**src/rtl/mem_burst_reader_pkg.sv**
```systemverilog
// Shared definitions for the burst reader: FSM state encodings and the
// depth of the output FIFO that absorbs the memory's read latency.
package mem_burst_reader_pkg;

  typedef enum logic [1:0] {
    ST_IDLE  = 2'd0,
    ST_RUN   = 2'd1,
    ST_DRAIN = 2'd2
  } state_t;

  localparam int FIFO_DEPTH = 2;

endpackage

```
**src/rtl/stream_fifo2.sv**
```systemverilog
// Two-entry synchronous FIFO holding words returned by the memory until
// the downstream consumer accepts them.
// Ports:
//   clk, rst        clock, synchronous active-high reset
//   push, din       write one entry (ignored when full unless popping too)
//   pop             remove the head entry (ignored when empty)
//   dout            head entry, straight from the storage registers
//   count, empty    occupancy 0..2 and empty flag
module stream_fifo2
  import mem_burst_reader_pkg::*;
#(
  parameter int WIDTH = 9
) (
  input  logic             clk,
  input  logic             rst,
  input  logic             push,
  input  logic             pop,
  input  logic [WIDTH-1:0] din,
  output logic [WIDTH-1:0] dout,
  output logic [1:0]       count,
  output logic             empty
);

  logic [WIDTH-1:0] store [FIFO_DEPTH];
  logic             wr_ptr;
  logic             rd_ptr;
  logic             do_push;
  logic             do_pop;

  assign empty   = (count == 2'd0);
  assign do_pop  = pop && !empty;
  // A push into a full FIFO is only legal when the head leaves on the same edge.
  assign do_push = push && ((count != 2'(FIFO_DEPTH)) || do_pop);
  assign dout    = store[rd_ptr];

  always_ff @(posedge clk) begin
    if (rst) begin
      for (int i = 0; i < FIFO_DEPTH; i++) store[i] <= '0;
      wr_ptr <= 1'b0;
      rd_ptr <= 1'b0;
      count  <= 2'd0;
    end else begin
      if (do_push) begin
        store[wr_ptr] <= din;
        wr_ptr        <= ~wr_ptr;
      end
      if (do_pop) rd_ptr <= ~rd_ptr;
      case ({do_push, do_pop})
        2'b10:   count <= count + 2'd1;
        2'b01:   count <= count - 2'd1;
        default: count <= count;
      endcase
    end
  end

endmodule

```
**src/rtl/mem_burst_reader.sv**
```systemverilog
// Read-side initiator for the synchronous simple-dual-port memory. A start
// command reads `length` consecutive words from `base_addr` (wrapping at the
// top of the address space) and streams them out over valid/ready.
//
// Handshake: a stream word transfers on a rising edge where m_valid and
// m_ready are both high; m_valid never drops and m_data/m_last never change
// while a word is offered but not yet accepted.
//
// Ports:
//   clk, rst             clock, synchronous active-high reset
//   start, base_addr,    burst request, sampled only while idle
//   length               (length 0..2^ADDR_WIDTH)
//   busy, done           burst in progress / one-cycle completion pulse
//   read_enable, rd_add  memory read port
//   mem_data             memory data_out (1-cycle latency, holds when idle)
//   m_valid, m_data,     output stream
//   m_last, m_ready
//   state_dbg            current FSM state for observation
module mem_burst_reader
  import mem_burst_reader_pkg::*;
#(
  parameter int DATA_WIDTH = 8,
  parameter int ADDR_WIDTH = 8
) (
  input  logic                  clk,
  input  logic                  rst,
  input  logic                  start,
  input  logic [ADDR_WIDTH-1:0] base_addr,
  input  logic [ADDR_WIDTH:0]   length,
  output logic                  busy,
  output logic                  done,
  output logic                  read_enable,
  output logic [ADDR_WIDTH-1:0] rd_add,
  input  logic [DATA_WIDTH-1:0] mem_data,
  output logic                  m_valid,
  output logic [DATA_WIDTH-1:0] m_data,
  output logic                  m_last,
  input  logic                  m_ready,
  output logic [1:0]            state_dbg
);

  state_t                state;
  logic [ADDR_WIDTH-1:0] addr;
  logic [ADDR_WIDTH:0]   remaining;
  logic                  pending;       // a read was issued on the previous edge
  logic                  pending_last;  // ...and it was the final read of the burst
  logic                  pop;
  logic                  last_issue;
  logic [2:0]            outstanding;
  logic [DATA_WIDTH:0]   fifo_dout;
  logic [1:0]            fifo_count;
  logic                  fifo_empty;

  assign pop = m_valid && m_ready;

  // Words that will be held after this edge if nothing new is issued. Counting
  // the pop lets a read go out in the same cycle a word leaves, which keeps
  // the stream at one word per cycle while never exceeding two held words.
  assign outstanding = {1'b0, fifo_count} + {2'b00, pending} - {2'b00, pop};

  assign read_enable = (state == ST_RUN) && (remaining != '0) && (outstanding < 3'd2);
  assign last_issue  = read_enable && (remaining == (ADDR_WIDTH+1)'(1));
  assign rd_add      = addr;
  assign busy        = (state != ST_IDLE);
  assign state_dbg   = state;

  assign m_valid = !fifo_empty;
  assign m_data  = fifo_dout[DATA_WIDTH-1:0];
  assign m_last  = fifo_dout[DATA_WIDTH];

  stream_fifo2 #(
    .WIDTH (DATA_WIDTH + 1)
  ) u_fifo (
    .clk   (clk),
    .rst   (rst),
    .push  (pending),
    .pop   (pop),
    .din   ({pending_last, mem_data}),
    .dout  (fifo_dout),
    .count (fifo_count),
    .empty (fifo_empty)
  );

  always_ff @(posedge clk) begin
    if (rst) begin
      state        <= ST_IDLE;
      addr         <= '0;
      remaining    <= '0;
      pending      <= 1'b0;
      pending_last <= 1'b0;
      done         <= 1'b0;
    end else begin
      done         <= 1'b0;
      pending      <= read_enable;
      pending_last <= last_issue;

      case (state)
        ST_IDLE: begin
          if (start) begin
            if (length != '0) begin
              addr      <= base_addr;
              remaining <= length;
              state     <= ST_RUN;
            end else begin
              done <= 1'b1;
            end
          end
        end

        ST_RUN: begin
          if (read_enable) begin
            addr      <= addr + ADDR_WIDTH'(1);
            remaining <= remaining - (ADDR_WIDTH+1)'(1);
          end
          if (last_issue) state <= ST_DRAIN;
        end

        ST_DRAIN: begin
          // The tagged last word is the final one in flight, so its
          // acceptance means the pipeline is empty after this edge.
          if (pop && m_last) begin
            state <= ST_IDLE;
            done  <= 1'b1;
          end
        end

        default: state <= ST_IDLE;
      endcase
    end
  end

endmodule

```
**config.mk**
```make
export PLATFORM = ihp-sg13g2
export DESIGN_NAME = mem_burst_reader
export DESIGN_NICKNAME = d
export VERILOG_FILES = /design/src/rtl/mem_burst_reader_pkg.sv /design/src/rtl/stream_fifo2.sv /design/src/rtl/mem_burst_reader.sv
export SDC_FILE = /design/constraint.sdc
export NUM_CORES = 1
export LEC_CHECK = 0
export ABC_AREA = 1
export BUFFER_PORTS_ARGS = -buffer_cell sg13g2_buf_2
export CORE_ASPECT_RATIO = 0.5
export CORE_MARGIN = 20
export CORE_UTILIZATION = 37
export DETAILED_ROUTE_END_ITERATION = 8
export PLACE_DENSITY_LB_ADDON = 0.05
export SLEW_MARGIN = 0
export SYNTH_ARGS = -nofsm -noshare
export SYNTH_HDL_FRONTEND = slang
export SYNTH_SLANG_ARGS = --single-unit
```
**constraint.sdc**
```tcl
create_clock -name clk -period 1.35 [get_ports clk]
set_clock_uncertainty 0.2 [all_clocks]
set_input_delay 0.0675 -clock clk [delete_from_list [all_inputs] [get_ports clk]]
set_output_delay 0.0675 -clock clk [all_outputs]
set_load 0.01 [all_outputs]
```
==> flow_summary_export.csv <==
group,metric,value,unit
drt,antenna_left,0,
global_routing,use_metal2,15.1,%
worst_setup_path,reg2reg_slack,0.02,ns
worst_setup_path,cp.arrival,1.19,ns
cts,cts-buffers-inserted,9,
cts,htree_levels,3,
global_routing,grt_use_total,5.84,%
worst_setup_path,crit_type,"flip-flop to flip-flop",
sta,min_period,1.33,ns
power,power.leakage,372,nW
worst_setup_path,cp_max_fo,7,
synthesis,seq_area_frac_synth,47.3,%
final_layout,design_area,6490,um^2
global_routing,grtUsagemetal4,0,%
floorplan,initial_core_util,38.9,%
final_layout,layout.nets,524,
drt,firstDrtPassIters,4,
drt,wl_per_cell,19.9,um
global_routing,grt_max_degree,9,
floorplan,ios,52,
cts,clkSinkCount,45,
drt,drc,0,
global_routing,overflow,0,
placement,dp_hpwl,7.53,mm
final_layout,synthToLayoutAreaGrowth,39.3,%
drt,vias,2465,
sta,clock.fmax,0.752,GHz
synthesis,syn-cell-area,4660,um^2
power,cellPowerDensity,533,nW/um^2
sta,hold_violations,0,
worst_hold_path,hold_path_class,"input pin to flip-flop",
placement,place.gp.congestion,0.484,
cts,cts_tree,"done",
synthesis,synth_warnings,1,
global_routing,antenna_found_initial,0,
worst_setup_path,crit_start,"state_dbg[0]",
floorplan,die_y,119,um
sta,max_slew_margin,90.2,%
status,status,"finished clean",
placement,port_buffers,51,
worst_setup_path,r2r_cells,10,
sta,finalSetupViolCount,0,
synthesis,synthSimpleGateAreaFrac,30.0,%
cts,cts_root_buf,"buf_8",
worst_setup_path,cp.required,1.21,ns
floorplan,fp.coreArea,12000,um^2
synthesis,muxShareOfSynthArea,3.51,%
synthesis,avgSynthCellArea,14.2,um^2
global_routing,grt.busiest_layer,"Metal2",
sta,whs,0.0173,ns
placement,place_area,5620,um^2
synthesis,synthXorXnorAreaFrac,0.935,%
worst_setup_path,rr_startpoint,"state_dbg[0]",
floorplan,placementRows,20,
sta,slew_violations,0,
sta,drv_fanout,0,
run,drv_cap,0,
worst_setup_path,cp-start-kind,"flip-flop",
sta,worst_slew_pin_slew,0.245,ns
worst_setup_path,reg2reg_to,"remaining[7]",
drt,avgViaCountPerCell,4.97,
final_layout,instances_no_fill,496,
final_layout,layout_commonest_cell,"nand2_1",
synthesis,netlist_instances,329,
synthesis,synth_comb_area_leader,"simple AND/OR/NAND/NOR gates",
final_layout,n_antenna_cell,0,
global_routing,gr-usage-metal3,9.03,%
worst_setup_path,crit_path_end_kind,"flip-flop",
power,peakVddDrop,15800,uV
placement,dpl.cell_count,450,
floorplan,taps,0,
cts,clock_path_buffers,2,
global_routing,grt_pass1_vias,2576,
floorplan,die-area,23700,um^2
synthesis,synth-compound-area-share,10.9,%
cts,path_clk_slew,0.03,ns
synthesis,synth-seq-cells,45,
final_layout,mostFrequentLayoutCells,"nand2_1, buf_2, tiehi",
sta,finalCritPeriodShare,98.5,%
sta,fin_tns_setup,0,ns
cts,clk_latency,0.18,ns
drt,drt-total-wl,9.85,mm
final_layout,nFillCells,723,
worst_setup_path,critPathCapture,"remaining[7]",
synthesis,ys_types,26,
global_routing,grt_first_pass_wirelength,15.7,mm
final_layout,drive_gt1_share,24.8,%
floorplan,die_width,199,um
drt,drt_first_iter_violations,79,
sta,rsz0062_at_grt,"true",
[worst max-delay path, stage by stage, from the launching register on]
cell and delay (ns):
dfrbpq_2 0.19, nor2_2 0.11, nand2_2 0.07, nor2_2 0.06
nand2_2 0.09, nand3_1 0.11, buf_1 0.11, buf_8 0.09
nand3b_1 0.10, nand2_2 0.06, nor2_2 0.03
[routing by layer]
layer | share of wire [%] | wire length (um) | vias up
Metal5 | 0 | 0 | -
Metal4 | 1.2 | 123 | 0
Metal3 | 43 | 4200 | 37
Metal2 | 56 | 5530 | 1047
Metal1 | - | - | 1381
[sequential cells by signal, indices dropped and copies added (netlist names), named ones only]
register       flops
done               1
pending            1
pending_last       1
rd_add             8
remaining          9
state_dbg          2
u_fifo.count       2
u_fifo.rd_ptr      1
u_fifo.store      18
u_fifo.wr_ptr      1
[synthesized netlist by cell type]
cell / count / area, um^2
tiehi: 1 / 7.26
o21ai_1: 26 / 236
buf_8: 2 / 47.2
a21oi_1: 27 / 245
nand4_1: 2 / 21.8
buf_1: 7 / 50.8
nor2_2: 3 / 32.7
and3_1: 1 / 12.7
mux2_1: 9 / 163
nand2_2: 2 / 21.8
inv_2: 4 / 29.0
nand2_1: 78 / 566
a22oi_1: 1 / 10.8
nand3b_1: 3 / 38.1
nor2b_1: 7 / 63.5
and2_1: 1 / 9.07
nand2b_2: 8 / 116
a21oi_2: 1 / 14.5
xnor2_1: 3 / 43.5
nand3_1: 25 / 227
dfrbpq_1: 45 / 2200
inv_1: 33 / 180
nor3_1: 7 / 63.5
buf_2: 3 / 27.2
nor2_1: 25 / 181
nand2b_1: 5 / 45.4
[where the power goes]
| part | switching [mW] | internal, mW | total, mW |
|---|---|---|---|
| logic | 0.325 | 0.315 | 0.640 |
| clock network | 0.349 | 0.496 | 0.845 |
| registers | 0.0459 | 1.93 | 1.97 |
| total | 0.720 | 2.74 | 3.46 |
[timing repair]
| action | in CTS | in global routing |
|---|---|---|
| gates resized for setup | 15 | 28 |
| endpoints found under the setup margin | 17 | 29 |
| setup buffers | 9 | 7 |
| pin swaps | 8 | 12 |
| hold endpoints to repair | 29 | 0 |
| hold buffers | 21 | 0 |
[area by class of cell]
| cell class | instances | area [um^2] | area share [%] |
|---|---|---|---|
| multi-input cells | 234 | 2210 | 34.0 |
| inverters | 37 | 212 | 3.27 |
| repair buffers | 123 | 1300 | 20.1 |
| flip-flops and latches | 45 | 2210 | 34.1 |
| clock buffers | 9 | 212 | 3.27 |
| clock inverters | 3 | 16.3 | 0.252 |
| tie cells | 45 | 327 | 5.03 |
[kinds of logic after synthesis]
group,after synthesis
xor gates and xnor gates,3
DFF,45
other,1
AOI/OAI and AO/OA,55
muxes,9
buffers and inverters,49
and+or+nand+nor,167
[how the worst min path moves through the flow]
stage                 from                  to  slack [ns]  depth (start not counted)
2_1_floorplan  mem_data[0]  u_fifo.store[0][0]      -0.008                          2
3_3_place_gp           rst     u_fifo.count[1]        0.03                          2
3_5_place_dp           rst     u_fifo.count[1]        0.03                          2
4_1_cts          length[5]        remaining[5]       0.009                          7
5_1_grt          length[2]        remaining[2]        0.03                          4
6_report         length[2]        remaining[2]        0.02                          4
[per-stage QoR]
| stage | utilization [%] | total power, mW | setup WS (ns) |
|---|---|---|---|
| 6_report | 54.2 | 3.46 | 0.0203 |
| 5_1_grt | 54.2 | 3.61 | -0.0797 |
| 4_1_cts | 52.9 | 3.44 | -0.00872 |
| 3_5_place_dp | 47.0 | 2.51 | -0.157 |
| 3_3_place_gp | 47.0 | 2.51 | -0.110 |
| 2_1_floorplan | - | 2.33 | 0.0532 |
Power figures use the tool's default switching activity.
